===== src/rtl/apb_master_arb_pkg.sv =====
// apb_ctrl_pkg: shared types, sizes and address-decode helpers for the APB master arbiter.
package apb_ctrl_pkg;

   localparam int NUM_REQ        = 2;
   localparam int NUM_SLV        = 4;
   localparam int ADDR_W         = 32;
   localparam int DATA_W         = 32;
   localparam int DEC_HI         = 31;
   localparam int DEC_LO         = 28;
   localparam int DEC_W          = DEC_HI - DEC_LO + 1;
   localparam int TIMEOUT_CYCLES = 16;
   localparam int TO_W           = $clog2(TIMEOUT_CYCLES);

   typedef enum logic [1:0] {
      IDLE   = 2'd0,
      SETUP  = 2'd1,
      ACCESS = 2'd2
   } apb_state_t;

   // Any decode field value at or above the slave count has no slave behind it.
   function automatic logic decode_err(input logic [DEC_W-1:0] f);
      return f >= DEC_W'(NUM_SLV);
   endfunction

   function automatic logic [NUM_SLV-1:0] decode_sel(input logic [DEC_W-1:0] f);
      logic [NUM_SLV-1:0] sel;
      sel = '0;
      if (!decode_err(f))
         sel[f[$clog2(NUM_SLV)-1:0]] = 1'b1;
      return sel;
   endfunction

endpackage


===== src/rtl/apb_master_arb_if.sv =====
// apb_master_arb_if: requester-side handshake plus APB bus signals for apb_master_arb.
interface apb_master_arb_if;
   import apb_ctrl_pkg::*;

   logic [NUM_REQ-1:0]             req_valid;
   logic [NUM_REQ-1:0]             req_write;
   logic [NUM_REQ-1:0][ADDR_W-1:0] req_addr;
   logic [NUM_REQ-1:0][DATA_W-1:0] req_wdata;
   logic [NUM_REQ-1:0]             req_ready;
   logic [NUM_REQ-1:0]             rsp_valid;
   logic [DATA_W-1:0]              rsp_rdata;
   logic                           rsp_err;

   logic [NUM_SLV-1:0]             PSEL;
   logic                           PENABLE;
   logic                           PWRITE;
   logic [ADDR_W-1:0]              PADDR;
   logic [DATA_W-1:0]              PWDATA;
   logic [DATA_W-1:0]              PRDATA;
   logic                           PREADY;

   modport master (
      input  req_valid, req_write, req_addr, req_wdata, PRDATA, PREADY,
      output req_ready, rsp_valid, rsp_rdata, rsp_err,
             PSEL, PENABLE, PWRITE, PADDR, PWDATA
   );

   modport slave (
      output req_valid, req_write, req_addr, req_wdata, PRDATA, PREADY,
      input  req_ready, rsp_valid, rsp_rdata, rsp_err,
             PSEL, PENABLE, PWRITE, PADDR, PWDATA
   );

endinterface


===== src/rtl/apb_master_arb_rr.sv =====
// apb_rr_arb: two-requester round-robin arbiter; the pointer moves only when a grant is accepted.
module apb_rr_arb (
   input  logic       CLK,
   input  logic       PRESET,
   input  logic [1:0] req,
   input  logic       accept,
   output logic [1:0] gnt
);

   logic prio_p1;  // 1: requester 1 wins a tie

   always_comb begin
      gnt = 2'b00;
      if (req[0] && (!req[1] || !prio_p1))
         gnt = 2'b01;
      else if (req[1])
         gnt = 2'b10;
   end

   always_ff @(posedge CLK) begin
      if (PRESET)
         prio_p1 <= 1'b0;
      else if (accept && (|gnt))
         prio_p1 <= gnt[0];
   end

endmodule


===== src/rtl/apb_master_arb.sv =====
// apb_master_arb: two-requester APB master with round-robin grant and PADDR[31:28] decode.
// Define APB_TIMEOUT_EN to abort ACCESS after TIMEOUT_CYCLES consecutive PREADY=0 cycles.
module apb_master_arb
   import apb_ctrl_pkg::*;
(
   input  logic             CLK,
   input  logic             PRESET,
   apb_master_arb_if.master bus
);

   apb_state_t         state, state_nxt;
   logic [NUM_REQ-1:0] gnt;
   logic               accept, sel_idx, dec_err, xfer_done, xfer_abort;
   logic               owner, cap_write;
   logic [ADDR_W-1:0]  cap_addr;
   logic [DATA_W-1:0]  cap_wdata, rsp_rdata_q;
   logic [NUM_REQ-1:0] rsp_valid_q;
   logic               rsp_err_q;

   assign accept    = (state == IDLE) && (|bus.req_valid);
   assign sel_idx   = gnt[1];
   assign dec_err   = decode_err(bus.req_addr[sel_idx][DEC_HI:DEC_LO]);
   assign xfer_done = (state == ACCESS) && bus.PREADY;

   apb_rr_arb u_arb (
      .CLK    (CLK),
      .PRESET (PRESET),
      .req    (bus.req_valid),
      .accept (accept),
      .gnt    (gnt)
   );

`ifdef APB_TIMEOUT_EN
   logic [TO_W-1:0] wait_cnt;

   always_ff @(posedge CLK) begin
      if (PRESET || (state != ACCESS))
         wait_cnt <= '0;
      else if (!bus.PREADY)
         wait_cnt <= wait_cnt + 1'b1;
   end

   assign xfer_abort = (state == ACCESS) && !bus.PREADY &&
                       (wait_cnt == TO_W'(TIMEOUT_CYCLES - 1));
`else
   assign xfer_abort = 1'b0;
`endif

   always_ff @(posedge CLK) begin
      if (PRESET)
         state <= IDLE;
      else
         state <= state_nxt;
   end

   always_comb begin
      state_nxt = state;
      case (state)
         IDLE:    if (accept && !dec_err) state_nxt = SETUP;
         SETUP:   state_nxt = ACCESS;
         ACCESS:  if (xfer_done || xfer_abort) state_nxt = IDLE;
         default: state_nxt = IDLE;
      endcase
   end

   always_comb begin
      bus.req_ready = '0;
      bus.PSEL      = '0;
      bus.PENABLE   = 1'b0;
      bus.PWRITE    = 1'b0;
      bus.PADDR     = '0;
      bus.PWDATA    = '0;
      case (state)
         IDLE: bus.req_ready = gnt;
         SETUP, ACCESS: begin
            bus.PSEL    = decode_sel(cap_addr[DEC_HI:DEC_LO]);
            bus.PENABLE = (state == ACCESS);
            bus.PWRITE  = cap_write;
            bus.PADDR   = cap_addr;
            bus.PWDATA  = cap_write ? cap_wdata : '0;
         end
         default: ;
      endcase
   end

   // Request fields are latched at accept and held for the whole transfer.
   always_ff @(posedge CLK) begin
      if (accept) begin
         owner     <= sel_idx;
         cap_write <= bus.req_write[sel_idx];
         cap_addr  <= bus.req_addr[sel_idx];
         cap_wdata <= bus.req_wdata[sel_idx];
      end
   end

   // Responses are single-cycle pulses issued the cycle after completion, abort or decode error.
   always_ff @(posedge CLK) begin
      if (PRESET) begin
         rsp_valid_q <= '0;
         rsp_err_q   <= 1'b0;
         rsp_rdata_q <= '0;
      end else begin
         rsp_valid_q <= '0;
         rsp_err_q   <= 1'b0;
         rsp_rdata_q <= '0;
         if (accept && dec_err) begin
            rsp_valid_q <= gnt;
            rsp_err_q   <= 1'b1;
         end else if (xfer_done) begin
            rsp_valid_q[owner] <= 1'b1;
            rsp_rdata_q        <= cap_write ? '0 : bus.PRDATA;
         end else if (xfer_abort) begin
            rsp_valid_q[owner] <= 1'b1;
            rsp_err_q          <= 1'b1;
         end
      end
   end

   assign bus.rsp_valid = rsp_valid_q;
   assign bus.rsp_err   = rsp_err_q;
   assign bus.rsp_rdata = rsp_rdata_q;

endmodule


===== src/flat_wrapper.sv =====
// flat-port wrapper written by rule: the top's interface ports become plain ports
module apb_master_arb_flat import apb_ctrl_pkg::*;
  (CLK, PRESET, bus_req_valid, bus_req_write, bus_req_addr, bus_req_wdata, bus_PRDATA, bus_PREADY, bus_req_ready, bus_rsp_valid, bus_rsp_rdata, bus_rsp_err, bus_PSEL, bus_PENABLE, bus_PWRITE, bus_PADDR, bus_PWDATA);
  apb_master_arb_if bus_i ();
  input  logic CLK;
  input  logic PRESET;
  input wire logic [$bits(bus_i.req_valid)-1:0] bus_req_valid;
  input wire logic [$bits(bus_i.req_write)-1:0] bus_req_write;
  input wire logic [$bits(bus_i.req_addr)-1:0] bus_req_addr;
  input wire logic [$bits(bus_i.req_wdata)-1:0] bus_req_wdata;
  input wire logic [$bits(bus_i.PRDATA)-1:0] bus_PRDATA;
  input wire logic [$bits(bus_i.PREADY)-1:0] bus_PREADY;
  output wire logic [$bits(bus_i.req_ready)-1:0] bus_req_ready;
  output wire logic [$bits(bus_i.rsp_valid)-1:0] bus_rsp_valid;
  output wire logic [$bits(bus_i.rsp_rdata)-1:0] bus_rsp_rdata;
  output wire logic [$bits(bus_i.rsp_err)-1:0] bus_rsp_err;
  output wire logic [$bits(bus_i.PSEL)-1:0] bus_PSEL;
  output wire logic [$bits(bus_i.PENABLE)-1:0] bus_PENABLE;
  output wire logic [$bits(bus_i.PWRITE)-1:0] bus_PWRITE;
  output wire logic [$bits(bus_i.PADDR)-1:0] bus_PADDR;
  output wire logic [$bits(bus_i.PWDATA)-1:0] bus_PWDATA;
  assign bus_i.req_valid = bus_req_valid;
  assign bus_i.req_write = bus_req_write;
  assign bus_i.req_addr = bus_req_addr;
  assign bus_i.req_wdata = bus_req_wdata;
  assign bus_i.PRDATA = bus_PRDATA;
  assign bus_i.PREADY = bus_PREADY;
  assign bus_req_ready = bus_i.req_ready;
  assign bus_rsp_valid = bus_i.rsp_valid;
  assign bus_rsp_rdata = bus_i.rsp_rdata;
  assign bus_rsp_err = bus_i.rsp_err;
  assign bus_PSEL = bus_i.PSEL;
  assign bus_PENABLE = bus_i.PENABLE;
  assign bus_PWRITE = bus_i.PWRITE;
  assign bus_PADDR = bus_i.PADDR;
  assign bus_PWDATA = bus_i.PWDATA;
  apb_master_arb u_core (.CLK(CLK), .PRESET(PRESET), .bus(bus_i));
endmodule

===== config.mk =====
export PLATFORM = ihp-sg13g2
export DESIGN_NAME = apb_master_arb_flat
export DESIGN_NICKNAME = d
export VERILOG_FILES = /design/src/rtl/apb_master_arb_pkg.sv /design/src/rtl/apb_master_arb_if.sv /design/src/rtl/apb_master_arb_rr.sv /design/src/rtl/apb_master_arb.sv /design/src/flat_wrapper.sv
export SDC_FILE = /design/constraint.sdc
export NUM_CORES = 1
export LEC_CHECK = 0
export BUFFER_PORTS_ARGS = -buffer_cell sg13g2_buf_2
export CELL_PAD_IN_SITES_DETAIL_PLACEMENT = 0
export CELL_PAD_IN_SITES_GLOBAL_PLACEMENT = 1
export CORE_ASPECT_RATIO = 0.6
export CORE_MARGIN = 20
export CORE_UTILIZATION = 38
export CTS_CLUSTER_SIZE = 5
export DETAILED_ROUTE_END_ITERATION = 8
export PLACE_DENSITY_LB_ADDON = 0.1
export SLEW_MARGIN = 20
export SYNTH_ARGS = -nofsm -noshare
export SYNTH_HDL_FRONTEND = slang
export SYNTH_SLANG_ARGS = --single-unit

===== constraint.sdc =====
create_clock -name CLK -period 1.18 [get_ports CLK]
set_input_delay 0.118 -clock CLK [delete_from_list [all_inputs] [get_ports CLK]]
set_output_delay 0.118 -clock CLK [all_outputs]
set_load 0.02 [all_outputs]

After elaboration in Yosys (flattened, before gate mapping)
Cells that the tools add are included.
W data, S select, Z words.
- register bits: 104
- word-level logic and storage cells: 65
- input bits: 167
- output and inout port bits: 107
- bitwise gates (word level): 1
- equal/unequal tests: 4
- order comparisons: 7
- reductions and logical operators: 18
- muxes and demuxes: 26
- operator list (cell ; count):
    $mux W32 ; 7
    $mux W2 ; 7
    $ge A4 B3 Y1 const B ; 2
    $logic_and A1 B1 Y1 ; 8
    $mux W4 ; 2
    $mux W1 ; 7
    $pmux W2 S3 ; 1
    $reduce_or A2 Y1 ; 3
    $lt A1 B2 Y1 const B ; 2
    $reduce_or A4 Y1 ; 1
    $logic_not A1 Y1 ; 3
    $lt A2 B3 Y1 const B ; 1
    $demux W1 S2 ; 1
    $eq A2 B1 Y1 const B ; 1
    $eq A2 B2 Y1 const B ; 1
    $ge A2 B1 Y1 const B ; 1
    $logic_not A2 Y1 ; 1
    $ne A2 B1 Y1 const B ; 1
    $ne A2 B2 Y1 const B ; 1
    $reduce_and A2 Y1 ; 1
    $demux W1 S1 ; 1
    $ge A1 B1 Y1 const B ; 1
    $logic_or A1 B1 Y1 ; 1
    $not A1 Y1 ; 1

Longest topological paths before layout
Gate-level depths: netlist of run 1.
- depth after elaboration: 11
- mapped depth: 7
- depth with buffers taken out: 3

Hierarchy
From an unflattened synthesis of run 1, not the netlist that was laid out.
- cell total of the unflattened synthesis: 405
- area, all modules: 9331.5 um^2
- modules (own cells, without submodules) (module ; cells each ; times used ; sequential area each (um^2) ; area each (um^2)):
    apb_master_arb ; 395 ; 1 ; 5045.8 ; 9206.3
    apb_rr_arb ; 10 ; 1 ; 49.0 ; 125.2

Worst setup path before layout of run 1
OpenSTA, ideal clock, no wires.
- kind: reg-to-output
- start: register u_core.state[0]
- end: output port bus_PWDATA[22]
- buffers on the path: 4
- path slack: 0.206 ns
- stages on the path, launching flop included: 8
- data required time: 1.062 ns
- arrival: 0.856 ns
- path through: dfrbpq_1 > buf_8 > xor2_1 > buf_4 > and2_1 > buf_8 > buf_16 > and2_1
- word-level cells in the longest chain between the ends: 3
- elaborated cells between the ends (all ways): 4
- classes of those cells: 2 x eq/ne; 1 x mux; 1 x reduce/logical
- RTL lines (item ; RTL line ; RTL):
    from (decl) ; apb_master_arb.sv:11 ; apb_state_t state, state_nxt;
    from (signal assigned) ; apb_master_arb.sv:53 ; state <= state_nxt;
    $eq A2 B1 Y1 / $eq A2 B2 Y1 (equally long branches) ; apb_master_arb.sv:73 ; case (state)
    $reduce_or A2 Y1 (*) ; apb_master_arb.sv:73 ;
    $mux W32 (*) ; apb_master_arb.sv:73 ;
    to (decl) ; flat_wrapper.sv:21 ; output wire logic [$bits(bus_i.PWDATA)-1:0] bus_PWDATA;
Every way passes the cells marked *; elsewhere a longest branch is shown, timed or not.

Final worst setup path of run 1
- start: register u_core.state[1]
- end: output port bus_PADDR[24]
- word-level cells in the longest chain between the ends: 3
- elaborated cells between the ends (all ways): 4
- classes of those cells: 2 x eq/ne; 1 x mux; 1 x reduce/logical
- RTL lines (item ; RTL line ; RTL):
    $eq A2 B1 Y1 / $eq A2 B2 Y1 (equally long branches) ; apb_master_arb.sv:73 ;
    $reduce_or A2 Y1 (*) ; apb_master_arb.sv:73 ;
    $mux W32 (*) ; apb_master_arb.sv:73 ;
    to (decl) ; flat_wrapper.sv:20 ; output wire logic [$bits(bus_i.PADDR)-1:0] bus_PADDR;
Marks and branches as above.

==> summary.txt, run 1 <==
Timing
  – Max-fanout violation count: 1
  – Slew @ Worst Pin: 206 ps
  – RSZ-0062 raised after global routing: true
  – Worst Hold Margin: 16.9 ps
  – Tmin final: 1320 ps
  – Slew Viols, Final: 0
  – Final setup fails: 69
  – Clock Skews: 7.37 ps
  – Max-slew headroom: 0.918
  – Post-route setup slack: -144 ps
  – Period utilization: 1.12
  – Highest clock rate: 755 MHz
  – Final Hold Violating Endpoints: 0

Setup path
  – Number of cells on the worst reg-to-reg path: 6
  – Arrival time of the worst setup path: 1210 ps
  – WS Path Type: register to output pin
  – R2r setup slk: 50 ps
  – Reg-to-reg startpoint: u_core.state[1]
  – CP Capture Type: output pin
  – CP startpoint kind: register
  – Reg-to-Reg End: u_core.bus.rsp_rdata[25]
  – Worst-path maximum fanout: 7
  – WP data required: 1060 ps

Routing
  – DR WL Metal3: 13900 um
  – DR pass1 iterations: 5
  – Metal4 wire length: 979 um
  – DR vias: 6490
  – DR DRC count: 0
  – Metal2 WL: 18400 um
  – WL final: 33300 um
  – Post-DR wirelength/cell: 27.5 um
  – Routed vias/inst: 5.36
  – Final ANT Viol Nets: 0
  – Starting DRC count in detailed routing: 287

Yosys
  – Largest cells by area after synthesis: dfrbpq_1, and2_1, a221oi_1, a21oi_1, o21ai_1
  – Yosys warns: 1
  – Yosys reg bits: 104
  – Synth Flop Type: dfrbpq_1
  – Mean post-synth cell area: 16.3 sq um
  – Seq/Total Area, Yosys: 0.478
  – Largest family of logic cells by synthesized area: compound AO/OA/AOI/OAI gates
  – Synth area leader: dfrbpq_1
  – Complex-gate fraction of the synthesized area: 0.241
  – Post-synth top area share: 0.478
  – Synth cell count leaders: and2_1, dfrbpq_1, a21oi_1
  – Synthesized cell area: 0.0107 sq mm
  – Simple-gate share of the synthesized area: 0.166
  – Post-synthesis instance total: 653
  – Yosys cell types: 29
  – Top-count cell post-synth: and2_1
  – Mux contribution to synthesized area: 0
  – Xor/xnor share of the synthesized area: 0.00136

Placement
  – Placed Instances: 1078
  – Port Buffer Count: 273
  – Final HPWL DP: 26100 um
  – Routability Congestion: 0.586
  – Pre-CTS setup slack: 60.8 ps

Global routing
  – GR Overflow Total: 0
  – GR Layer Usage Metal4: 0.00316
  – Largest net degree at the start of global routing: 17
  – GRT busiest layer: Metal2
  – Metal3 usage: 0.153
  – Antenna violations before repair: 0
  – Total track usage: 0.0989
  – Vias in the first global route: 6854
  – First-pass GRT wire length: 48900 um
  – GR Util Metal2: 0.252

Clock tree
  – CTS Root Cell: buf_8
  – H-tree Lvls: 4
  – Worst-path clk slew: 30 ps
  – Clock sink count: 104
  – Clk Latency, worst-skew pair: 300 ps
  – Maximum root-to-sink buffer count: 2
  – CTS Buf Count: 17
  – CTS tree: done

Final layout
  – Layout area overhead: 65.5%
  – Layout cell share with drive strength beyond 1: 0.308
  – Final layout net count: 1372
  – Final std cells w/o fill: 1211
  – N_diodes: 0

Hold path
  – Hold Path End: u_core.cap_addr[2]
  – Hold Path Class: input pin to register
  – Hold path cells: 3
  – Hold Path Origin: bus_req_addr[2]

Floorplanning
  – Core region area: 0.0269 sq mm
  – Die Width: 256 um
  – Tap Count: 0
  – Row Count: 33
  – Die Y: 170 um
  – Die ar.: 0.0435 sq mm
  – Starting density of the core: 0.396
  – # IOs: 274

Status
  – Status: finished, violations left
  – Failing checks: max-fanout violations, negative setup slack

Power and ir drop
  – Power Dens Cells: 580 mW/mm^2
  – P_leak: 750 nW
  – Max VDD drop: 14.4 mV

Job
  – Max_cap viols: 0
[report_power, final]
group	internal (W)	total, W	switching (W)
clock network	0.00205	0.00311	0.00106
logic	0.000980	0.00179	0.000811
registers	0.00517	0.00531	0.000136
total	0.00820	0.0102	0.00201
[timing repair]
item / 4_1_cts / 5_1_grt
pin swaps: 24 / 5
hold endpoints to repair: 84 / 2
setup buffers: 9 / 14
hold buffers: 83 / 2
setup endpoints to repair: 71 / 93
gates resized for setup: 60 / 48
[stage by stage]
stage / setup TNS [ps] / utilization / cell area, sq um / total power, W
global placement: 0 / 0.525 / 14100 / 0.00665
CTS: -5730 / 0.631 / 17000 / 0.0101
floorplan: 0 / - / 11400 / 0.00610
global route: -13410 / 0.655 / 17600 / 0.0106
detailed placement: 0 / 0.525 / 14100 / 0.00667
finish: -7900 / 0.655 / 17600 / 0.0102
[flip-flops by register name (all words and copies together) (netlist names)]
register              cells
u_core.bus.rsp_rdata     32
u_core.cap_addr          32
u_core.cap_wdata         32
u_core.bus.rsp_valid      2
u_core.state              2
u_core.bus.rsp_err        1
u_core.cap_write          1
u_core.owner              1
u_core.u_arb.prio_p1      1
[kinds of logic after synthesis]
group | after synthesis
xor+xnor | 1
buf+inv | 115
other cells | 1
flops | 104
compound gates | 238
simple gates | 194
[placed cells by master (no fill, tap or decap), types with 45 or more instances in the layout]
master         netlist  final
buf_2               38    249
buf_1               15     89
dlygate4sd3_1        0     85
a221oi_1            65     65
buf_8               10     68
inv_1               37     45
o21ai_1             69     69
dfrbpq_1           104    103
a21oi_1             73     73
and2_1             162    149
tiehi                1    104
[routing by layer]
| metal | part of all wire | up-vias |
|---|---|---|
| Metal5 | 0.0015 | - |
| Metal4 | 0.029 | 8 |
| Metal3 | 0.42 | 152 |
| Metal2 | 0.55 | 2946 |
| Metal1 | - | 3384 |
[cell type report]
| cell class | count | area [sq um] |
|---|---|---|
| clock buffer | 17 | 749 |
| clock inverter | 8 | 43.5 |
| fill | 1380 | 9260 |
| inverter | 38 | 209 |
| multi-input combinational | 433 | 4400 |
| sequential | 104 | 5100 |
| tie | 104 | 755 |
| timing repair buffer | 507 | 6370 |
[how the worst max path moves through the flow]
stage / from / end / slack (ps)
4_1_cts: u_core.state[1] / bus_PWDATA[11] / -110
6_report: u_core.state[1] / bus_PADDR[24] / -140
3_5_place_dp: u_core.state[1] / bus_PADDR[2] / 60
2_1_floorplan: u_core.state[0] / bus_PWDATA[22] / 210
5_1_grt: u_core.state[1] / bus_PADDR[2] / -230
3_3_place_gp: u_core.state[1] / bus_PADDR[1] / 90
[critical path: stages (launching register included)]
cell	delay [ps]
dfrbpq_2	190
xor2_1	120
buf_2	110
buf_8	80
buf_1	80
buf_8	80
buf_16	60
and2_2	110
buf_8	80
Power figures use the tool's default switching activity.
==> run 2, diff against run 1 <==
CTS_CLUSTER_DIAMETER = 40   (was default)
MAX_ROUTING_LAYER = Metal4   (was default)
==> summary.txt, run 2 (synthesized netlist as in run 1, its figures left out) <==
Status
  – Status: finished, violations left
  – Failing checks: max-fanout violations, negative setup slack

Setup path
  – Worst Path Buf+Inv: 6
  – Reg-to-reg startpoint: u_core.state[1]
  – Slowest cell on the critical path: dfrbpq_2
  – Critical Path Stages: 8
  – Crit-path cells: xor2_1 -> buf_2 -> buf_8 -> buf_1 -> buf_8 -> buf_16 -> and2_2 -> buf_8
  – Number of cells on the worst reg-to-reg path: 6
  – Reg-to-Reg End: u_core.bus.rsp_rdata[25]
  – Worst-path maximum fanout: 7
  – Arrival time of the worst setup path: 1210 ps
  – CP Capture Type: output pin
  – CP startpoint kind: register
  – Crit path launch: u_core.state[1]
  – R2r setup slk: 50 ps
  – CP peak stage delay: 200 ps
  – CP delay by family, top: buffers and inverters
  – WS Path Type: register to output pin
  – CP endpoint: bus_PADDR[24]
  – WP data required: 1060 ps
  – Most frequent CP cell: buf_8

Floorplanning
  – # IOs: 274
  – Tap Count: 0
  – Row Count: 33
  – Starting density of the core: 0.396
  – Die ar.: 0.0435 sq mm
  – Core region area: 0.0269 sq mm
  – Die Width: 256 um
  – Die Y: 170 um

Clock tree
  – Worst-path clk slew: 30 ps
  – CTS tree: done
  – Clock sink count: 104
  – Maximum root-to-sink buffer count: 2
  – H-tree Lvls: 4
  – CTS Buf Count: 17
  – CTS Root Cell: buf_8
  – Clk Latency, worst-skew pair: 300 ps

Routing
  – Final ANT Viol Nets: 0
  – DR WL Metal3: 14000 um
  – WL final: 33300 um
  – Starting DRC count in detailed routing: 360
  – Top Metal Used: Metal4
  – DR vias: 6489
  – Post-DR wirelength/cell: 27.5 um
  – DR pass1 iterations: 4
  – Metal2 WL: 18500 um
  – DR DRC count: 0
  – Metal4 wire length: 856 um
  – Routed vias/inst: 5.36

Global routing
  – Vias in the first global route: 6908
  – First-pass GRT wire length: 49100 um
  – Antenna violations before repair: 0
  – Total track usage: 0.137
  – GR Overflow Total: 0
  – Largest net degree at the start of global routing: 17

Timing
  – Period utilization: 1.13
  – Final setup fails: 69
  – Max-slew headroom: 0.918
  – RSZ-0062 raised after global routing: true
  – Post-route setup slack: -148 ps
  – Final Hold Violating Endpoints: 0
  – Highest clock rate: 753 MHz
  – Slew Viols, Final: 0
  – Tmin final: 1330 ps
  – Clock Skews: 7.35 ps
  – Slew @ Worst Pin: 206 ps
  – Max-fanout violation count: 1
  – Setup TNS: -8160 ps

Final layout
  – Most common cell after layout, fill and taps aside: buf_2
  – Final layout net count: 1372
  – Commonest non-fill, non-tap cells in the layout: buf_2, and2_1, tiehi
  – Layout area overhead: 65.5%
  – Layout cell share with drive strength beyond 1: 0.308
  – Layout fillers: 1380
  – Area of the multi-input gates: 0.00440 sq mm
  – N_diodes: 0
  – FF+latch area: 0.00510 sq mm

Job
  – Max_cap viols: 0

Placement
  – Final HPWL DP: 26100 um
  – Routability Congestion: 0.734
  – Port Buffer Count: 273
  – Pre-CTS setup slack: 60.8 ps

Hold path
  – Hold Path Origin: bus_req_addr[2]
  – Hold Path Class: input pin to register

Power and ir drop
  – P_leak: 750 nW
  – Power Dens Cells: 580 mW/mm^2
  – Max VDD drop: 14.3 mV
-- run 2: tightest hold or removal path, cell delays in order --
cell	delay [ps]
buf_2	60
o21ai_1	40
a21oi_1	60
-- run 2: routing by layer --
metal   GRT usage  vias up
Metal1          -     3382
Metal2      0.251     2979
Metal3      0.152      128
Metal4    0.00408        0
Metal5          -        -
-- run 2: timing repair --
| action | in CTS | in global routing |
|---|---|---|
| gates resized for setup | 60 | 48 |
| hold buffers | 83 | 2 |
| pin swaps | 24 | 5 |
| setup buffers | 9 | 14 |
| hold endpoints to repair | 84 | 2 |
| endpoints found under the setup margin | 71 | 93 |
| cloned | 0 | 0 |
-- run 2: through the flow --
stage	utilization	hold slack, ps	area [sq um]	cells	power [W]
floorplan	-	171	11400	756	0.00610
global placement	0.525	269	14100	1078	0.00665
detailed placement	0.525	270	14100	1078	0.00667
CTS	0.631	0.546	17000	1195	0.0101
global route	0.655	8.87	17600	1211	0.0106
finish	0.655	11.2	17600	1211	0.0102
-- run 2: final cells by class --
type | count | share of cell area
repair buffers | 507 | 0.361
flip-flops and latches | 104 | 0.289
multi-input cells | 433 | 0.250
tie cells | 104 | 0.0428
clock buffers | 17 | 0.0425
inverters | 38 | 0.0118
clock inverters | 8 | 0.00247
-- run 2: worst min-delay path by stage --
stage | to | cells past startpoint | slack [ps]
5_1_grt | u_core.cap_wdata[9] | 3 | 9
3_5_place_dp | u_core.bus.rsp_rdata[9] | 2 | 270
3_3_place_gp | u_core.bus.rsp_rdata[20] | 2 | 270
6_report | u_core.cap_addr[2] | 3 | 10
4_1_cts | u_core.cap_wdata[24] | 3 | 0.5
2_1_floorplan | u_core.u_arb.prio_p1 | 1 | 170
-- run 2: power by group --
part,internal (W),switching (W)
clock network,0.00205,0.00106
registers,0.00517,0.000138
logic,0.000980,0.000812
total,0.00820,0.00201
==> run 3, diff against run 2 <==
CORE_MARGIN = 24   (was 20)
==> summary.txt, run 3 (synthesized netlist as in run 1, its figures left out) <==
Status
  – Status: finished, violations left
  – Failing checks: max-fanout violations, negative setup slack

Final layout
  – Commonest non-fill, non-tap cells in the layout: buf_2, and2_1, tiehi
  – Final layout net count: 1359
  – Layout cell share with drive strength beyond 1: 0.307
  – Layout fillers: 1404
  – Fin util: 0.636
  – Design area: 0.0171 sq mm
  – N_diodes: 0
  – Layout area overhead: 61.0%
  – Most common cell after layout, fill and taps aside: buf_2

Timing
  – Max-fanout violation count: 1
  – Post-route setup slack: -71.8 ps
  – Setup TNS: -2950 ps
  – Slew @ Worst Pin: 194 ps
  – Clock Skews: 8.41 ps
  – Final setup fails: 62
  – RSZ-0062 raised after global routing: true
  – Slew Viols, Final: 0
  – Final Hold Violating Endpoints: 0
  – Period utilization: 1.06
  – Tmin final: 1250 ps
  – Highest clock rate: 799 MHz
  – Max-slew headroom: 0.923

Clock tree
  – Clk Latency, worst-skew pair: 300 ps
  – Worst-path clk slew: 30 ps
  – CTS tree: done
  – CTS Root Cell: buf_8
  – H-tree Lvls: 4
  – Clock sink count: 104
  – CTS Buf Count: 17
  – Maximum root-to-sink buffer count: 2

Floorplanning
  – Die Y: 178 um
  – # IOs: 274
  – Starting density of the core: 0.395
  – Tap Count: 0
  – Row Count: 33
  – Die Width: 264 um
  – Core region area: 0.0269 sq mm
  – Die ar.: 0.0469 sq mm

Routing
  – Starting DRC count in detailed routing: 356
  – DR pass1 iterations: 4
  – DR vias: 6529
  – DR DRC count: 0
  – Post-DR wirelength/cell: 29.0 um
  – Routed vias/inst: 5.45
  – WL final: 34700 um
  – Final ANT Viol Nets: 0

Setup path
  – Reg-to-reg startpoint: u_core.state[1]
  – Arrival time of the worst setup path: 1130 ps
  – Crit path launch: u_core.state[0]
  – Worst-path maximum fanout: 3
  – WS Path Type: register to output pin
  – CP Capture Type: output pin
  – WP data required: 1060 ps
  – CP startpoint kind: register

Power and ir drop
  – NetSw: 0.00202 W
  – Power Dens Cells: 592 mW/mm^2
  – P_leak: 772 nW
  – Sequential power share: 0.524
  – Combinational Power Share: 0.168
  – Max VDD drop: 15.5 mV
  – Clock power frac: 0.308
  – Tot Pwr: 0.0101 W
  – Sw Ratio: 0.200
  – Internal Power: 0.00812 W

Global routing
  – Vias in the first global route: 7028
  – GR Overflow Total: 0
  – Antenna violations before repair: 0
  – First-pass GRT wire length: 50700 um
  – Total track usage: 0.132
  – Largest net degree at the start of global routing: 17

Placement
  – Pre-CTS setup slack: 29.6 ps
  – Routability Congestion: 0.738
  – Placed instance area: 0.0140 sq mm
  – Port Buffer Count: 273
  – Final HPWL DP: 27700 um

Hold path
  – Hold Path Class: input pin to register
  – Hold Path Origin: bus_req_addr[9]

Job
  – Max_cap viols: 0
==> run 3: cell count changes in the layout (fill, tap and decap cells not counted), sizes merged <==
cell         change
dlygate4sd3      -5
buf              -8
==> run 3: worst max-delay path, stage by stage, from the launching register on <==
cell,delay [ps]
dfrbpq_2,190
xor2_1,120
buf_4,140
buf_8,80
nand2_1,70
nor3_1,110
buf_2,140
==> run 3: per-layer routing <==
layer / up-vias / routed length [um] / global-route usage
Metal2: 3024 / 18900 / 0.238
Metal5: - / 0 / -
Metal1: 3363 / - / -
Metal3: 142 / 15100 / 0.151
Metal4: 0 / 786 / 0.000749
==> run 3: layout make-up <==
type | count | area [sq um] | share of cell area
timing repair buffer | 494 | 5900 | 0.344
clock inverter | 8 | 43.5 | 0.00254
tie | 104 | 755 | 0.0440
inverter | 38 | 212 | 0.0124
multi-input combinational | 433 | 4390 | 0.256
sequential | 104 | 5100 | 0.297
clock buffer | 17 | 749 | 0.0437
==> run 3: worst paths after layout <==
path | to | depth (start not counted) | slack, ps
setup reg to reg | u_core.cap_wdata[10] | 7 | 80
hold / removal | u_core.cap_addr[9] | 3 | 10
hold reg to reg | u_core.cap_addr[5] | 2 | 280
setup / recovery | bus_PSEL[1] | 6 | -70
==> run 3: repair_timing <==
| item | CTS | global route |
|---|---|---|
| pin swaps | 10 | 6 |
| gates resized for setup | 42 | 64 |
| setup endpoints to repair | 69 | 109 |
| hold endpoints to repair | 80 | 1 |
| hold buffers | 79 | 1 |
| setup buffers | 9 | 6 |
==> run 3: power groups by stage <==
stage / logic, W / clock network (W) / registers (W)
floorplan: 0.000808 / 0 / 0.00530
global placement: 0.00126 / 0 / 0.00535
detailed placement: 0.00129 / 0 / 0.00536
CTS: 0.00156 / 0.00320 / 0.00532
global route: 0.00186 / 0.00331 / 0.00535
finish: 0.00170 / 0.00312 / 0.00532
==> run 3: metrics by stage <==
stage	hold WS (ps)	std cells
after floorplan	171	756
after global placement	266	1079
after detailed placement	268	1079
after CTS	0.409	1191
after global routing	1.74	1198
final	14.0	1198
